Note: the PDK is modified. The flow below ran on ASAP7 with modified .lib files, in which the cells' delays, pin capacitances and power were randomly rescaled. The results are therefore not those of the original ASAP7. The other PDK files (.lef, .gds, wire RC) are unchanged.

<file path="src/rtl/data_memory_arbiter.sv">
// Arbitrates the single-port data memory between the core load/store path and an aux port.
// Fixed CORE priority with an AUX starvation guard; define DMEM_ARB_ROUND_ROBIN_EN for alternating fairness.
module data_memory_arbiter #(
  parameter int data_bits = 32,
  parameter int MAX_WAIT  = 8
) (
  input  logic                          clk,
  input  logic                          rst_n,
  input  logic                          core_req,
  input  logic                          core_we,
  input  logic [data_bits-1:0]          core_addr,
  input  logic [data_bits-1:0]          core_wdata,
  output logic                          core_gnt,
  output logic                          core_stall,
  output logic [data_bits-1:0]          core_rdata,
  output logic                          core_rvalid,
  input  logic                          aux_req,
  input  logic                          aux_we,
  input  logic [data_bits-1:0]          aux_addr,
  input  logic [data_bits-1:0]          aux_wdata,
  output logic                          aux_gnt,
  output logic [data_bits-1:0]          aux_rdata,
  output logic                          aux_rvalid,
  output logic [data_bits-3:0]          mem_read_address,
  output logic [data_bits-1:0]          mem_input_data,
  output logic                          mem_write_enable,
  output logic                          mem_read_enable,
  input  logic [data_bits-1:0]          mem_read_data,
  output logic [1:0]                    dbg_rd_owner,
  output logic [$clog2(MAX_WAIT+1)-1:0] dbg_wait_cnt
);

  // Handshake: a requester holds req/we/addr/wdata until gnt; gnt means the access
  // reaches the memory this cycle, read data returns with rvalid on the next cycle.
  typedef enum logic [1:0] {
    OWN_NONE = 2'd0,
    OWN_CORE = 2'd1,
    OWN_AUX  = 2'd2
  } owner_e;

  owner_e rd_owner_q, rd_owner_d;
  logic   core_win, aux_win;
  logic   unused_addr_bits;

  assign unused_addr_bits = ^{core_addr[1:0], aux_addr[1:0]};

`ifdef DMEM_ARB_ROUND_ROBIN_EN
  logic last_aux_q, last_aux_d;

  always_comb begin
    core_win   = core_req & (~aux_req | last_aux_q);
    aux_win    = aux_req & ~core_win;
    last_aux_d = last_aux_q;
    if (core_gnt) last_aux_d = 1'b0;
    if (aux_gnt)  last_aux_d = 1'b1;
  end

  always_ff @(posedge clk or negedge rst_n) begin
    if (!rst_n) last_aux_q <= 1'b0;
    else        last_aux_q <= last_aux_d;
  end

  assign dbg_wait_cnt = '0;
`else
  localparam int WCW = $clog2(MAX_WAIT + 1);
  localparam logic [WCW-1:0] MAX_W = WCW'(MAX_WAIT);

  logic [WCW-1:0] wait_cnt_q, wait_cnt_d;
  logic           starved;

  always_comb begin
    starved    = aux_req & (wait_cnt_q == MAX_W);
    core_win   = core_req & ~starved;
    aux_win    = aux_req & ~core_win;
    wait_cnt_d = '0;
    // Count only cycles AUX is actively denied; saturate so the forced grant holds.
    if (aux_req & ~aux_win)
      wait_cnt_d = (wait_cnt_q == MAX_W) ? MAX_W : wait_cnt_q + 1'b1;
  end

  always_ff @(posedge clk or negedge rst_n) begin
    if (!rst_n) wait_cnt_q <= '0;
    else        wait_cnt_q <= wait_cnt_d;
  end

  assign dbg_wait_cnt = wait_cnt_q;
`endif

  always_comb begin
    core_gnt         = core_win & rst_n;
    aux_gnt          = aux_win & rst_n;
    core_stall       = core_req & ~core_gnt & rst_n;
    mem_read_address = aux_win ? aux_addr[data_bits-1:2] : core_addr[data_bits-1:2];
    mem_input_data   = aux_win ? aux_wdata : core_wdata;
    mem_write_enable = (core_gnt & core_we) | (aux_gnt & aux_we);
    mem_read_enable  = (core_gnt & ~core_we) | (aux_gnt & ~aux_we);
    rd_owner_d       = OWN_NONE;
    if (core_gnt & ~core_we)     rd_owner_d = OWN_CORE;
    else if (aux_gnt & ~aux_we)  rd_owner_d = OWN_AUX;
  end

  always_ff @(posedge clk or negedge rst_n) begin
    if (!rst_n) rd_owner_q <= OWN_NONE;
    else        rd_owner_q <= rd_owner_d;
  end

  always_comb begin
    core_rvalid  = (rd_owner_q == OWN_CORE) & rst_n;
    aux_rvalid   = (rd_owner_q == OWN_AUX) & rst_n;
    core_rdata   = core_rvalid ? mem_read_data : '0;
    aux_rdata    = aux_rvalid ? mem_read_data : '0;
    dbg_rd_owner = rd_owner_q;
  end

endmodule

</file>
<file path="config.mk">
export PLATFORM = asap7
export DESIGN_NAME = data_memory_arbiter
export DESIGN_NICKNAME = d
export VERILOG_FILES = /design/src/rtl/data_memory_arbiter.sv
export SDC_FILE = /design/constraint.sdc
export NUM_CORES = 1
export LEC_CHECK = 0
export ABC_AREA = 1
export BUFFER_PORTS_ARGS = -buffer_cell BUFx2_ASAP7_75t_R
export CORE_MARGIN = 1
export CORE_UTILIZATION = 39
export CORNER = TC
export CTS_CLUSTER_SIZE = 16
export DETAILED_ROUTE_END_ITERATION = 7
export HOLD_SLACK_MARGIN = 15.0
export PLACE_DENSITY = 0.95
export RECOVER_POWER = 25
export SLEW_MARGIN = 20
export SYNTH_ARGS = -nofsm -noshare
export SYNTH_HDL_FRONTEND = slang
export SYNTH_SLANG_ARGS = --single-unit
export TC_NLDM_LIB_FILES = /design/modified/asap7sc7p5t_AO_RVT_TT_nldm_211120.lib /design/modified/asap7sc7p5t_INVBUF_RVT_TT_nldm_220122.lib /design/modified/asap7sc7p5t_OA_RVT_TT_nldm_211120.lib /design/modified/asap7sc7p5t_SIMPLE_RVT_TT_nldm_211120.lib /design/modified/asap7sc7p5t_SEQ_RVT_TT_nldm_220123.lib
</file>
<file path="constraint.sdc">
# times in ps, capacitances in fF
create_clock -name clk -period 810 [get_ports clk]
set_clock_uncertainty 15 [all_clocks]
set_input_delay 0 -clock clk [delete_from_list [all_inputs] [get_ports clk]]
set_output_delay 0 -clock clk [all_outputs]
set_load 5 [all_outputs]
</file>
<file path="asap7_excerpts/config.mk">
# From asap7/config.mk (excerpt)
# The design's config.mk overrides what is set with ?=.
export DONT_USE_CELLS          = *x1p*_ASAP7* *xp*_ASAP7*
export DONT_USE_CELLS          += SDF* ICG*
export PLACE_DENSITY ?= 0.60
export MIN_ROUTING_LAYER       ?= M2
export MIN_CLK_ROUTING_LAYER   ?= M4
export MAX_ROUTING_LAYER       ?= M7
</file>
<file path="asap7_excerpts/tech.lef">
# From asap7/lef/asap7_tech_1x_201209.lef (excerpt)
LAYER M2
  TYPE ROUTING ;
  DIRECTION HORIZONTAL ;
  WIDTH 0.018 ;
  PITCH 0.045 0.036 ;
END M2
LAYER M3
  TYPE ROUTING ;
  DIRECTION VERTICAL ;
  PITCH 0.036 ;
  WIDTH 0.018 ;
END M3
LAYER M4
  TYPE ROUTING ;
  DIRECTION HORIZONTAL ;
  PITCH 0.048 ;
  WIDTH 0.024 ;
END M4
LAYER M5
  TYPE ROUTING ;
  DIRECTION VERTICAL ;
  PITCH 0.048 ;
  WIDTH 0.024 ;
END M5
LAYER M6
  TYPE ROUTING ;
  DIRECTION HORIZONTAL ;
  PITCH 0.064 ;
  WIDTH 0.032 ;
END M6
LAYER M7
  TYPE ROUTING ;
  DIRECTION VERTICAL ;
  PITCH 0.064 ;
  WIDTH 0.032 ;
  TYPE ROUTING ;
  DIRECTION VERTICAL ;
END M7
# From asap7/lef/asap7sc7p5t_28_R_1x_220121a.lef (excerpt)
SITE asap7sc7p5t
  CLASS CORE ;
  SIZE 0.054 BY 0.270 ;
END asap7sc7p5t
</file>
<file path="asap7_excerpts/setRC.tcl">
# From asap7/setRC.tcl (excerpt)
# kohm/um and fF/um, for estimates until the routed wires are extracted.
set_layer_rc -layer M2 -resistance 4.62311E-02 -capacitance 1.84542E-01
set_layer_rc -layer M3 -resistance 3.63251E-02 -capacitance 1.53955E-01
set_layer_rc -layer M4 -resistance 2.03083E-02 -capacitance 1.89434E-01
set_layer_rc -layer M5 -resistance 1.93005E-02 -capacitance 1.71593E-01
set_layer_rc -layer M6 -resistance 1.18619E-02 -capacitance 1.76146E-01
set_layer_rc -layer M7 -resistance 1.25311E-02 -capacitance 1.47030E-01
set_wire_rc -signal -resistance 3.23151E-02 -capacitance 1.73323E-01
set_wire_rc -clock -resistance 5.13971E-02 -capacitance 1.44549E-01
</file>
<file path="asap7_excerpts/modified/cells.lib">
/* modified .lib: these are not the original PDK's values */
/* Excerpt of the modified library that the flow read. Cells: for some kinds of gate, the type with
   the most total area after synthesis (run 1). Some cells of the worst setup path after layout (run
   1) are included. Delay tables are given for some arcs of that path, cut to the rows and columns
   near its slews and loads. Further tables are examples, with their first few index points only.
   All files have the units and conditions of the first. Other cells, attributes and tables are
   omitted. */
/* /design/modified/asap7sc7p5t_INVBUF_RVT_TT_nldm_220122.lib (modified) */
library (asap7sc7p5t_INVBUF_RVT_TT_nldm_211120) {
  delay_model : table_lookup;
  capacitive_load_unit (1,ff);
  leakage_power_unit : "1pW";
  time_unit : "1ps";
  voltage_unit : "1V";
  nom_voltage : 0.7;
  lu_table_template (delay_template_7x7_x1) {
    variable_1 : input_net_transition;
    variable_2 : total_output_net_capacitance;
  }
  cell (BUFx12f_ASAP7_75t_R) {
    area : 0.26244;
    leakage_power () {
      value : 1645.28;
    }
    pin (Y) {
      direction : output;
      function : "A";
    }
    pin (A) {
      direction : input;
      capacitance : 1.78059;
    }
  }
  cell (BUFx2_ASAP7_75t_R) {
    area : 0.0729;
    pin (Y) {
      direction : output;
      function : "A";
      timing () {
        related_pin : "A";
        timing_sense : positive_unate;
        timing_type : combinational;
        cell_rise (delay_template_7x7_x1) {
          index_1 ("20, 40");
          index_2 ("2.88, 5.76");
          values ( \
            "27.5562, 34.0579", \
            "33.5232, 40.0927" \
          );
        }
      }
    }
    pin (A) {
      direction : input;
      capacitance : 0.406052;
    }
  }
  cell (INVx1_ASAP7_75t_R) {
    area : 0.04374;
    leakage_power () {
      value : 88.5047;
    }
    pin (Y) {
      direction : output;
      function : "!A";
    }
    pin (A) {
      direction : input;
      capacitance : 0.533138;
    }
  }
  cell (INVx5_ASAP7_75t_R) {
    area : 0.10206;
    pin (Y) {
      direction : output;
      function : "!A";
      timing () {
        related_pin : "A";
        timing_sense : negative_unate;
        timing_type : combinational;
        cell_fall (delay_template_7x7_x1) {
          index_1 ("40, 80, 160");
          index_2 ("2.88, 5.76, 11.52");
          values ( \
            "16.1835, 21.796, 30.3139", \
            "20.9049, 28.6193, 40.3956", \
            "26.8756, 37.5918, 53.6474" \
          );
        }
      }
    }
    pin (A) {
      direction : input;
      capacitance : 2.50044;
    }
  }
}
/* /design/modified/asap7sc7p5t_OA_RVT_TT_nldm_211120.lib (modified) */
library (asap7sc7p5t_OA_RVT_TT_nldm_211120) {
  lu_table_template (delay_template_7x7_x1) {
    variable_1 : input_net_transition;
    variable_2 : total_output_net_capacitance;
  }
  power_lut_template (power_template_7x7_x1) {
    variable_1 : input_transition_time;
    variable_2 : total_output_net_capacitance;
  }
  cell (OAI21x1_ASAP7_75t_R) {
    area : 0.11664;
    leakage_power () {
      value : 191.916;
    }
    pin (Y) {
      direction : output;
      function : "(!A1 * !A2) + (!B)";
      timing () {
        related_pin : "A2";
        timing_sense : negative_unate;
        timing_type : combinational;
        cell_rise (delay_template_7x7_x1) {
          index_1 ("10, 20, 40, 80");
          index_2 ("11.52, 23.04");
          values ( \
            "56.3387, 103.058", \
            "59.1198, 106", \
            "64.9251, 111.723", \
            "76.2251, 123.024" \
          );
        }
      }
      internal_power () {
        related_pin : "B";
        when : "(!A1 * A2)";
        rise_power (power_template_7x7_x1) {
          index_1 ("5, 10, 20");
          index_2 ("0.72, 1.44, 2.88");
          values ( \
            "0.278813, 0.281808, 0.28662", \
            "0.270692, 0.276115, 0.278087", \
            "0.267163, 0.268748, 0.275" \
          );
        }
      }
    }
    pin (A1) {
      direction : input;
      capacitance : 1.1124;
    }
    pin (A2) {
      direction : input;
      capacitance : 0.952497;
    }
    pin (B) {
      direction : input;
      capacitance : 1.25069;
    }
  }
}
/* /design/modified/asap7sc7p5t_SIMPLE_RVT_TT_nldm_211120.lib (modified) */
library (asap7sc7p5t_SIMPLE_RVT_TT_nldm_211120) {
  lu_table_template (delay_template_7x7_x1) {
    variable_1 : input_net_transition;
    variable_2 : total_output_net_capacitance;
  }
  power_lut_template (power_template_7x7_x1) {
    variable_1 : input_transition_time;
    variable_2 : total_output_net_capacitance;
  }
  cell (AND3x1_ASAP7_75t_R) {
    area : 0.08748;
    leakage_power () {
      value : 122.927;
    }
    pin (Y) {
      direction : output;
      function : "(A * B * C)";
      timing () {
        related_pin : "A";
        timing_sense : positive_unate;
        timing_type : combinational;
        cell_rise (delay_template_7x7_x1) {
          index_1 ("5, 10");
          index_2 ("0.72, 1.44");
          values ( \
            "38.7687, 45.4635", \
            "41.0622, 47.8408" \
          );
        }
      }
    }
    pin (A) {
      direction : input;
      capacitance : 0.636935;
    }
    pin (B) {
      direction : input;
      capacitance : 0.597256;
    }
    pin (C) {
      direction : input;
      capacitance : 0.596473;
    }
  }
  cell (NAND2x1_ASAP7_75t_R) {
    area : 0.08748;
    leakage_power () {
      value : 104.008;
    }
    pin (Y) {
      direction : output;
      function : "(!A) + (!B)";
      timing () {
        related_pin : "B";
        timing_sense : negative_unate;
        timing_type : combinational;
        cell_rise (delay_template_7x7_x1) {
          index_1 ("10, 20, 40");
          index_2 ("1.44, 2.88, 5.76");
          values ( \
            "19.0945, 27.6113, 44.3587", \
            "24.3309, 32.8447, 49.5181", \
            "32.6428, 43.335, 60.6335" \
          );
        }
      }
      internal_power () {
        related_pin : "B";
        rise_power (power_template_7x7_x1) {
          index_1 ("5, 10, 20");
          index_2 ("0.72, 1.44, 2.88");
          values ( \
            "0.259819, 0.270155, 0.278526", \
            "0.249598, 0.257695, 0.267062", \
            "0.239486, 0.245647, 0.254981" \
          );
        }
      }
    }
    pin (A) {
      direction : input;
      capacitance : 0.782245;
    }
    pin (B) {
      direction : input;
      capacitance : 0.782361;
    }
  }
  cell (NOR2x1_ASAP7_75t_R) {
    area : 0.08748;
    leakage_power () {
      value : 105.04;
    }
    pin (Y) {
      direction : output;
      function : "(!A * !B)";
      internal_power () {
        related_pin : "B";
        rise_power (power_template_7x7_x1) {
          index_1 ("5, 10, 20");
          index_2 ("0.72, 1.44");
          values ( \
            "0.166499, 0.169762", \
            "0.16122, 0.166241", \
            "0.157596, 0.160271" \
          );
        }
      }
    }
    pin (A) {
      direction : input;
      capacitance : 0.771047;
    }
    pin (B) {
      direction : input;
      capacitance : 0.783229;
    }
  }
  cell (NOR2x2_ASAP7_75t_R) {
    area : 0.1458;
    pin (Y) {
      direction : output;
      function : "(!A * !B)";
      timing () {
        related_pin : "B";
        timing_sense : negative_unate;
        timing_type : combinational;
        cell_fall (delay_template_7x7_x1) {
          index_1 ("20, 40, 80");
          index_2 ("1.44, 2.88, 5.76");
          values ( \
            "18.2959, 23.1648, 31.0257", \
            "23.8981, 30.5993, 40.8313", \
            "31.5521, 40.5237, 54.6899" \
          );
        }
      }
    }
    pin (A) {
      direction : input;
      capacitance : 1.48671;
    }
    pin (B) {
      direction : input;
      capacitance : 1.57914;
    }
  }
  cell (OR3x1_ASAP7_75t_R) {
    area : 0.08748;
    leakage_power () {
      value : 225.233;
    }
    pin (Y) {
      direction : output;
      function : "(A) + (B) + (C)";
      timing () {
        related_pin : "A";
        timing_sense : positive_unate;
        timing_type : combinational;
        cell_rise (delay_template_7x7_x1) {
          index_1 ("5, 10");
          index_2 ("0.72, 1.44");
          values ( \
            "19.0257, 23.4019", \
            "21.422, 25.7899" \
          );
        }
      }
    }
    pin (A) {
      direction : input;
      capacitance : 0.443632;
    }
    pin (B) {
      direction : input;
      capacitance : 0.414797;
    }
    pin (C) {
      direction : input;
      capacitance : 0.415011;
    }
  }
  cell (TIEHIx1_ASAP7_75t_R) {
    area : 0.04374;
    leakage_power () {
      value : 2.04302;
    }
    pin (H) {
      direction : output;
      function : "1";
    }
  }
  cell (XOR2x2_ASAP7_75t_R) {
    area : 0.16038;
    leakage_power () {
      value : 519.27;
    }
    pin (Y) {
      direction : output;
      function : "(A * !B) + (!A * B)";
      timing () {
        related_pin : "A";
        timing_sense : positive_unate;
        timing_type : combinational;
        when : "!B";
        cell_rise (delay_template_7x7_x1) {
          index_1 ("5, 10");
          index_2 ("1.44, 2.88, 5.76");
          values ( \
            "30.2365, 35.3645, 44.153", \
            "31.8199, 36.9444, 45.7327" \
          );
        }
      }
    }
    pin (A) {
      direction : input;
      capacitance : 0.994504;
    }
    pin (B) {
      direction : input;
      capacitance : 1.04979;
    }
  }
}
/* /design/modified/asap7sc7p5t_SEQ_RVT_TT_nldm_220123.lib (modified) */
library (asap7sc7p5t_SEQ_RVT_TT_nldm_220123) {
  lu_table_template (delay_template_7x7) {
    variable_1 : input_net_transition;
    variable_2 : total_output_net_capacitance;
  }
  cell (DFFASRHQNx1_ASAP7_75t_R) {
    area : 0.37908;
    leakage_power () {
      value : 311.639;
    }
    pin (QN) {
      direction : output;
      function : "IQN";
      timing () {
        related_pin : "CLK";
        timing_sense : non_unate;
        timing_type : rising_edge;
        cell_rise (delay_template_7x7) {
          index_1 ("10, 20");
          index_2 ("1.44, 2.88, 5.76");
          values ( \
            "80.3099, 92.088, 111.557", \
            "84.9643, 96.7296, 116.192" \
          );
        }
      }
    }
    pin (CLK) {
      direction : input;
      capacitance : 0.402722;
    }
    pin (D) {
      direction : input;
      capacitance : 0.488661;
    }
    pin (RESETN) {
      direction : input;
      capacitance : 0.643617;
    }
    pin (SETN) {
      direction : input;
      capacitance : 0.939122;
    }
    ff (IQN,IQNN) {
      clear : "!SETN";
      clocked_on : "CLK";
      next_state : "!D";
      preset : "!RESETN";
    }
  }
}
</file>
Results with the modified .lib:
Cells and area after synthesis (run 1), for the excerpt's cell types
Instances and area: OAI21x1 (number 67, area of all instances 7.815 µm²); NOR2x1 (number 71, area of all instances 6.211 µm²); NAND2x1 (number 68, area of all instances 5.949 µm²); INVx1 (number 108, area of all instances 4.724 µm²); DFFASRHQNx1 (number 6, area of all instances 2.274 µm²); BUFx12f (number 7, area of all instances 1.837 µm²); BUFx2 (number 9, area of all instances 0.656 µm²); XOR2x2 (number 2, area of all instances 0.321 µm²); OR3x1 (number 2, area of all instances 0.175 µm²); NOR2x2 (number 1, area of all instances 0.146 µm²); INVx5 (number 1, area of all instances 0.102 µm²); AND3x1 (number 1, area of all instances 0.087 µm²); TIEHIx1 (number 1, area of all instances 0.044 µm²); types not in the excerpt (4) (number 10, area of all instances 1.400 µm²); all cells (number 354, area of all instances 31.741 µm²).

Slew, load and delay along the final worst setup path (run 1)
Extracted parasitics: loads include the wires, and delays are computed at the effective capacitance, not at the whole load.

Path type: register to output. Launch clock arrival: 37.1 ps.

Arc by arc: DFFASRHQNx1 (timing arc CLK -> QN, edges rise -> rise, wire delay to the input 0.0 ps, input slew 12.6 ps, load 3.83 fF, cell delay 99.6 ps); INVx5 (timing arc A -> Y, edges rise -> fall, wire delay to the input 0.3 ps, input slew 66.9 ps, load 1.40 fF, cell delay 15.7 ps); NAND2x1 (timing arc B -> Y, edges fall -> rise, wire delay to the input 0.1 ps, input slew 18.7 ps, load 4.20 fF, cell delay 39.5 ps); NOR2x2 (timing arc B -> Y, edges rise -> fall, wire delay to the input 0.5 ps, input slew 73.2 ps, load 1.90 fF, cell delay 33.0 ps); OAI21x1 (timing arc A2 -> Y, edges fall -> rise, wire delay to the input 0.1 ps, input slew 34.8 ps, load 22.51 fF, cell delay 105.5 ps); BUFx3 (timing arc A -> Y, edges rise -> rise, wire delay to the input 5.1 ps, input slew 220.9 ps, load 24.51 fF, cell delay 83.2 ps); NAND2x1 (timing arc B -> Y, edges rise -> fall, wire delay to the input 6.5 ps, input slew 91.4 ps, load 1.45 fF, cell delay 32.1 ps); OAI21x1 (timing arc B -> Y, edges fall -> rise, wire delay to the input 0.1 ps, input slew 40.6 ps, load 0.46 fF, cell delay 12.9 ps); BUFx2 (timing arc A -> Y, edges rise -> rise, wire delay to the input 0.0 ps, input slew 23.7 ps, load 5.34 fF, cell delay 34.0 ps).

Data arrival time: 505.9 ps. Data required time: 795.0 ps. Slack: 289.1 ps.

Results with the modified .lib:
==> flow_summary.json, run 1 <==
{
  "wl_mm": 1.19,
  "synth_top_area_share_pct": 24.6,
  "numClockSinks": 6,
  "post_synth_main_area_contributors": "OAI21x1, NOR2x1, NAND2x1",
  "fin_crit_ps": 521,
  "core_um2": 79.9,
  "hold_path.class": "in2reg",
  "critPathArrivalTime_ps": 506,
  "final-max-slew-violation-count": 0,
  "dieArea_um2": 121,
  "grt.overflow.total": 0,
  "slew_headroom_pct": 30.9,
  "cts_buffer_depth": 2,
  "syn_inst": 354,
  "critPathSlowestCell": "OAI21x1",
  "reg2reg_slack_ps": 504,
  "pwr_density_cell_mw_per_mm2": 1550,
  "drv_cap": 0,
  "diodes": 0,
  "area_delta_synth_final_pct": 70.4,
  "start_util_pct": 39.7,
  "drc": 0,
  "timing.rr.start": "dbg_wait_cnt[3]",
  "h-tree-depth": 1,
  "clk_latency_ps": 37,
  "die_y_um": 11.0,
  "cts.repair.resized": 0,
  "root_buffer": "BUFx2",
  "cts_hold_buf": 14,
  "clk_pin_slew_ps": 13,
  "num_io_pins": 305,
  "hold_viol_final": 0,
  "wl_m4_um": 227,
  "fill_cells": 392,
  "routedWlPerCell_um": 1.65,
  "whs_ps": 19.3,
  "max_freq_ghz": 1.92,
  "cp_slowest_stage_delay_ps": 105,
  "ff2ff_path_depth": 7,
  "dp_hpwl_mm": 1.11,
  "hp-start": "aux_req",
  "crit_path_max_fanout": 26,
  "drt_first_iter_violations": 43,
  "max_slew.worst_pin.slew_ps": 221,
  "dr_wl_m3_um": 496,
  "rsz0062_at_grt": "no",
  "grt_first_pass_wirelength_mm": 1.87,
  "leakagePower_uw": 0.0795,
  "ant_nets": 0,
  "place_congestion": 0.622,
  "post_cts.repair.setup_buffers": 0,
  "final_nets": 827,
  "timing.final.crit_share_pct": 64.3,
  "setup_tns_ps": 0,
  "synth_cell_types": 17,
  "core.rowCount": 33,
  "synth_largest_area_cell": "OAI21x1",
  "viasPerCell": 5.23,
  "ir_drop_v": 0.000466,
  "drive_above_1_share_pct": 49.5,
  "grt_start_max_net_pins": 41,
  "grt_usage_pct": 11.8,
  "yosysSeqAreaShare_pct": 7.17,
  "syn-cell-area_um2": 31.7,
  "cts_tree": "built",
  "yosys_warnings": 1,
  "endpoint_kind": "output pin",
  "m2_length_um": 326,
  "grt_pass1_vias": 3907,
  "port_buffers": 300,
  "critPathRequiredTime_ps": 795,
  "setup_viol": 0,
  "holdPathStages": 4,
  "startpoint": "dbg_wait_cnt[3]",
  "status": "finished, final reports clean",
  "first_pass_iters": 2,
  "avgSynthCellArea_um2": 0.0897,
  "criticalPathCategory": "reg2out",
  "cts_buffers": 3,
  "via_count": 3789,
  "cp-start-kind": "flip-flop",
  "synth-seq-cells": 6,
  "crit_path_cell_trace": "INVx5 > NAND2x1 > NOR2x2 > OAI21x1 > BUFx3 > NAND2x1 > OAI21x1 > BUFx2",
  "fp.dieW_um": 11.0
}
[cell usage after synthesis, drive strengths merged]
cell	instances
AND3	1
TIEHI	1
BUF	22
NAND2	69
NAND3	2
DFFASRHQN	6
NOR2	72
XOR2	2
OAI21	67
INV	110
OR3	2
[cell families after synthesis]
logic type | Yosys count | synth area share (%)
AOI/OAI and AO/OA | 67 | 24.6
xor gates and xnor gates | 2 | 1.01
buffers and inverters | 132 | 26.0
DFF | 6 | 7.17
other | 1 | 0.138
and+or+nand+nor | 146 | 41.1
[per-stage QoR]
step / worst slack [ps] / instance area [um2] / total power [uW] / std cells / util, %
after global placement: 355 / 52.9 / 74.0 / 708 / 66.3
after global routing: 265 / 54.1 / 87.1 / 725 / 67.7
after detailed placement: 345 / 52.9 / 75.1 / 708 / 66.3
after floorplan: 477 / 32.0 / 47.9 / 359 / -
after CTS: 301 / 54.2 / 84.1 / 725 / 67.8
final: 289 / 54.1 / 83.8 / 725 / 67.7
[layer usage]
layer	vias up	part of all wire, %	GRT usage (%)
M1	1605	-	-
M2	1678	27	19.7
M3	355	42	22.0
M4	151	19	9.07
M5	0	12	7.85
M6	0	0	0
M7	-	0	0
[cells in the final DEF, fill, tap and decap left out, types with 6 or more instances in the layout]
cell type      n
DFFASRHQNx1    6
NOR2x1        71
NAND2x1       69
OAI21x1       67
INVx1        109
TIEHIx1        6
BUFx2        319
[path summary, 6_finish.rpt]
kind                                      end
setup / recovery           mem_input_data[26]
hold / removal                dbg_wait_cnt[0]
setup reg to reg              dbg_wait_cnt[1]
hold reg to reg               dbg_wait_cnt[0]
max in group asynchronous     dbg_rd_owner[0]
min in group asynchronous     dbg_wait_cnt[3]
[cell type report]
| class | instances | area [um2] | share of cell area, % |
|---|---|---|---|
| Timing Repair Buffer | 319 | 23.4 | 43.3 |
| Multi-Input combinational cell | 215 | 21.1 | 39.0 |
| Tap cell | 66 | 1.92 | 3.56 |
| Clock buffer | 3 | 0.219 | 0.404 |
| Inverter | 110 | 4.87 | 9.01 |
| Tie cell | 6 | 0.262 | 0.485 |
| Sequential cell | 6 | 2.27 | 4.21 |
[sequential cells by signal (all words and copies together), names as in the netlist]
signal and flops:
dbg_rd_owner 2, dbg_wait_cnt 4
[report_power, final]
| group | internal, uW | switching [uW] | total, uW |
|---|---|---|---|
| logic | 32.3 | 38.8 | 71.1 |
| registers | 4.77 | 0.177 | 4.95 |
| clock network | 4.94 | 2.78 | 7.72 |
[worst max-delay path: cells and delay by family (launching register included)]
kind	cells	cell delay (ps)
simple gates	3	105
buf+inv	3	133
flops	1	100
compound gates	2	118
No activity file was read; power rests on OpenSTA's default activity.
==> run 2: changes to the inputs <==
--- a/config.mk
+++ b/config.mk
@@ -8,7 +8,7 @@
 export ABC_AREA = 1
 export BUFFER_PORTS_ARGS = -buffer_cell BUFx2_ASAP7_75t_R
 export CORE_MARGIN = 1
-export CORE_UTILIZATION = 39
+export CORE_UTILIZATION = 36
 export CORNER = TC
 export CTS_CLUSTER_SIZE = 16
 export DETAILED_ROUTE_END_ITERATION = 7
==> constraint.sdc (replaced) <==
# times in ps, capacitances in fF
create_clock -name clk -period 485 [get_ports clk]
set_clock_uncertainty 15 [all_clocks]
set_input_delay 0 -clock clk [delete_from_list [all_inputs] [get_ports clk]]
set_output_delay 0 -clock clk [all_outputs]
set_load 5 [all_outputs]
Results with the modified .lib:
==> flow_summary.json, run 2 (same netlist as run 1, synthesis figures left out) <==
{
  "largest_register_ffs": 4,
  "p_switching_uw": 69.3,
  "layout_commonest_cell": "BUFx2",
  "core.rowCount": 34,
  "drt_first_iter_violations": 42,
  "cts_buffer_depth": 2,
  "place_congestion": 0.642,
  "hold_path.class": "in2reg",
  "start_util_pct": 37.0,
  "viasPerCell": 5.31,
  "slew_headroom_pct": 53.0,
  "root_buffer": "BUFx2",
  "final_nets": 828,
  "post_cts.repair.setup_buffers": 0,
  "critPathArrivalTime_ps": 409,
  "power_uw": 139,
  "cts_tree": "built",
  "multiInputGateArea_um2": 21.1,
  "critPathRequiredTime_ps": 470,
  "area_delta_synth_final_pct": 70.7,
  "status": "finished, final reports clean",
  "max_slew.worst_pin.slew_ps": 150,
  "clockPowerShare_pct": 8.8,
  "cts.repair.resized": 0,
  "setup_viol": 0,
  "final_cell_mix": "BUFx2, INVx1, NOR2x1",
  "drive_above_1_share_pct": 49.5,
  "routedWlPerCell_um": 1.64,
  "numClockSinks": 6,
  "dp_hpwl_mm": 1.11,
  "switching_share_pct": 49.8,
  "dpl_worst_slack_ps": 117,
  "h-tree-depth": 1,
  "final-max-slew-violation-count": 0,
  "pwr_density_cell_mw_per_mm2": 2570,
  "grt_usage_pct": 10.9,
  "p_int_uw": 70.0,
  "drc": 0,
  "endpoint_kind": "output pin",
  "diodes": 0,
  "hold_viol_final": 0,
  "first_pass_iters": 2,
  "ant_nets": 0,
  "max_freq_ghz": 2.36,
  "fin_crit_ps": 424,
  "grt_pass1_vias": 4080,
  "core_um2": 85.8,
  "drv_cap": 0,
  "leakagePower_uw": 0.0796,
  "die_y_um": 11.4,
  "clk_latency_ps": 36,
  "placed_area_um2": 53.0,
  "whs_ps": 15.4,
  "dieArea_um2": 130,
  "final_area_um2": 54.2,
  "num_io_pins": 305,
  "p_comb_share_pct": 85.3,
  "grt_start_max_net_pins": 55,
  "port_buffers": 300,
  "criticalPathCategory": "reg2out",
  "ir_drop_v": 0.000501,
  "fp.dieW_um": 11.4,
  "timing.final.crit_share_pct": 87.4,
  "setup_ws_ps": 61.2,
  "sequentialPowerShare_pct": 6.0,
  "clk_pin_slew_ps": 12,
  "cp-start-kind": "flip-flop",
  "grt_first_pass_wirelength_mm": 1.81,
  "setup_tns_ps": 0,
  "wl_mm": 1.19,
  "regArea_um2": 2.27,
  "via_count": 3864,
  "cts_buffers": 3,
  "grt.overflow.total": 0,
  "rsz0062_at_grt": "no",
  "crit_path_max_fanout": 54,
  "fill_cells": 424
}
run 2: cell types whose count changed in the layout (fill, tap and decap cells not counted), sizes merged:
cell  before  now
BUF      322  323
run 2: metrics by stage:
step / util, % / instances
global route: 63.2 / 728
finish: 63.2 / 728
global placement: 61.8 / 711
detailed placement: 61.8 / 711
floorplan: - / 359
CTS: 63.3 / 728
run 2: final timing paths:
check | startpoint | endpoint | depth (start not counted) | slack (ps)
worst max register to register | dbg_wait_cnt[0] | dbg_wait_cnt[3] | 5 | 181
min in group asynchronous | rst_n | dbg_wait_cnt[0] | 6 | 25
max in group asynchronous | rst_n | dbg_rd_owner[0] | 6 | 406
worst min-delay path | aux_req | dbg_wait_cnt[3] | 4 | 15
worst max-delay path | dbg_wait_cnt[3] | mem_read_address[24] | 8 | 61
worst min register to register | dbg_wait_cnt[3] | dbg_wait_cnt[3] | 2 | 115
run 2: cell type report:
cell class                 instances  share of cell area [%]
sequential                         6                    4.20
tie                                6                   0.484
inverter                         110                    8.99
tap                               68                    3.66
multi-input combinational        215                    39.0
clock buffer                       3                   0.404
timing repair buffer             320                    43.3
run 2: per-layer routing:
metal,GRT usage (%),wire length [um]
M7,0,0
M6,0,0
M5,7.15,151
M4,9.58,244
M3,21.0,507
M2,16.3,290
run 2: worst max-delay path, stage by stage, from the launching register on:
cell and delay [ps]:
DFFASRHQNx1 98, INVx5 16, NAND2x1 39, NOR2x2 32, OAI21x1 29, BUFx6f 53
NAND2x1 35, OAI21x1 13, BUFx2 35
run 2: what timing repair did:
action | 4_1_cts | 5_1_grt
setup endpoints to repair | 0 | 0
hold endpoints to repair | 12 | 0
hold buffers | 14 | 0
run 2: power groups by stage:
stage                     logic, uW  clock network [uW]  registers [uW]
after global routing            123                13.1            8.34
final                           119                12.2            8.32
after CTS                       119                12.2            8.35
after detailed placement        117                   0            8.49
after global placement          115                   0            8.47
after floorplan                71.6                   0            8.43
==> run 3: changes to the inputs <==
--- a/config.mk
+++ b/config.mk
@@ -15,6 +15,7 @@
 export HOLD_SLACK_MARGIN = 15.0
 export PLACE_DENSITY = 0.95
 export RECOVER_POWER = 25
+export REMOVE_ABC_BUFFERS = 1
 export SLEW_MARGIN = 20
 export SYNTH_ARGS = -nofsm -noshare
 export SYNTH_HDL_FRONTEND = slang
==> constraint.sdc (replaced) <==
# times in ps, capacitances in fF
create_clock -name clk -period 485 [get_ports clk]
set_clock_uncertainty 15 [all_clocks]
set_input_delay 72.75 -clock clk [delete_from_list [all_inputs] [get_ports clk]]
set_output_delay 72.75 -clock clk [all_outputs]
set_load 5 [all_outputs]
Results with the modified .lib:
==> flow_summary.json, run 3 (same netlist as run 1, synthesis figures left out) <==
{
  "numClockSinks": 6,
  "max_freq_ghz": 2.14,
  "status": "finished, final reports clean",
  "ant_nets": 0,
  "root_buffer": "BUFx2",
  "p_comb_share_pct": 84.9,
  "fin_crit_ps": 467,
  "grt_usage_pct": 11.1,
  "final_util_pct": 62.6,
  "core.rowCount": 34,
  "cp_slowest_stage_delay_ps": 98,
  "slew_headroom_pct": 51.0,
  "endpoint": "mem_input_data[14]",
  "final_cell_mix": "BUFx2, INVx1, NOR2x1",
  "p_int_uw": 69.6,
  "r2r_end": "dbg_wait_cnt[3]",
  "num_io_pins": 305,
  "layout_commonest_cell": "BUFx2",
  "max_slew.worst_pin.slew_ps": 157,
  "dieArea_um2": 130,
  "h-tree-depth": 1,
  "ff2ff_path_depth": 5,
  "cts_buffer_depth": 2,
  "start_util_pct": 37.0,
  "p_switching_uw": 69.7,
  "largest_register_ffs": 4,
  "drive_above_1_share_pct": 48.9,
  "area_delta_synth_final_pct": 69.2,
  "clockPowerShare_pct": 9.1,
  "grt.overflow.total": 0,
  "dp_hpwl_mm": 1.14,
  "critPathArrivalTime_ps": 379,
  "reg2reg_slack_ps": 181,
  "startpoint": "dbg_wait_cnt[3]",
  "crit_path_cell_trace": "INVx5 > NAND2x2 > NOR2x2 > OAI21x1 > BUFx10 > NAND2x1 > OAI21x1 > BUFx2",
  "wl_m4_um": 259,
  "crit_top_cell": "OAI21x1",
  "dpl.cell_count": 713,
  "setup_tns_ps": 0,
  "drt_first_iter_violations": 38,
  "setup_viol": 0,
  "cts_tree": "built",
  "timing.final.crit_share_pct": 96.3,
  "power_uw": 139,
  "final-max-slew-violation-count": 0,
  "critPathRequiredTime_ps": 397,
  "pwr_density_cell_mw_per_mm2": 2590,
  "grt_first_pass_wirelength_mm": 1.83,
  "timing.rr.start": "dbg_wait_cnt[0]",
  "cp-start-kind": "flip-flop",
  "leakagePower_uw": 0.0792,
  "core_um2": 85.8,
  "m2_length_um": 272,
  "grt_pass1_vias": 3966,
  "critPathSlowestCell": "DFFASRHQNx1",
  "via_count": 3773,
  "clk_pin_slew_ps": 13,
  "diodes": 0,
  "final_cells": 718,
  "routedWlPerCell_um": 1.68,
  "port_buffers": 300,
  "clk_latency_ps": 38,
  "die_y_um": 11.4,
  "ir_drop_v": 0.000634,
  "hold_viol_final": 0,
  "switching_share_pct": 50.0,
  "place_congestion": 0.635,
  "crit_path_max_fanout": 38,
  "rsz0062_at_grt": "no",
  "grt_start_max_net_pins": 39,
  "final_nets": 818,
  "drv_cap": 0,
  "fp.dieW_um": 11.4,
  "sequentialPowerShare_pct": 5.9,
  "first_pass_iters": 4,
  "criticalPathCategory": "reg2out",
  "endpoint_kind": "output pin",
  "viasPerCell": 5.25,
  "dr_wl_m3_um": 508,
  "wl_mm": 1.20,
  "cts_buffers": 3,
  "drc": 0,
  "hold_path.class": "in2async"
}
run 3: through the flow:
| stage | hold WS (ps) | area, um2 | setup WS [ps] |
|---|---|---|---|
| 2_1_floorplan | 28.5 | 28.6 | -353 |
| 3_3_place_gp | 49.1 | 53.3 | 60.2 |
| 3_5_place_dp | 49.7 | 53.3 | 54.6 |
| 4_1_cts | 23.6 | 53.6 | 10.0 |
| 5_1_grt | 23.7 | 53.7 | 1.35 |
| 6_report | 25.5 | 53.7 | 18.1 |
run 3: power by group through the flow:
stage	clock network [uW]	registers, uW	logic (uW)
2_1_floorplan	0	8.43	68.8
3_3_place_gp	0	8.44	116
3_5_place_dp	0	8.46	118
4_1_cts	12.8	8.30	118
5_1_grt	13.6	8.29	123
6_report	12.7	8.27	118
run 3: how the worst min path moves through the flow:
stage | startpoint | end | slack, ps | cells past startpoint
5_1_grt | rst_n | dbg_wait_cnt[0] | 24 | 2
3_3_place_gp | rst_n | dbg_wait_cnt[3] | 49 | 1
4_1_cts | rst_n | dbg_rd_owner[0] | 24 | 2
2_1_floorplan | rst_n | dbg_rd_owner[0] | 29 | 0
6_report | rst_n | dbg_wait_cnt[0] | 26 | 2
3_5_place_dp | rst_n | dbg_wait_cnt[3] | 50 | 1
run 3: layer usage:
metal  track usage (%)  share of wire (%)  vias up
M1                   -                  -     1587
M2                16.6                 23     1656
M3                21.5                 42      369
M4                9.87                 22      161
M5                7.25                 13        0
M6                   0                  0        0
M7                   0                  0        -
run 3: critical path, delay by kind of cell, from the launching register on:
family	cells	cell delay (ps)
simple gates	3	83
compound gates	2	49
buf+inv	3	99
flops	1	98
run 3: layout make-up:
class,count,area [um2]
Sequential cell,6,2.27
Tap cell,68,1.98
Multi-Input combinational cell,215,21.2
Inverter,110,4.87
Clock buffer,3,0.219
Timing Repair Buffer,310,22.9
Fill cell,417,32.0
Tie cell,6,0.262
run 3: what timing repair did:
item,in CTS,in global routing
resized for setup,0,2
setup buffers,0,1
hold endpoints to repair,6,0
hold buffers,1,0
setup endpoints to repair,0,20
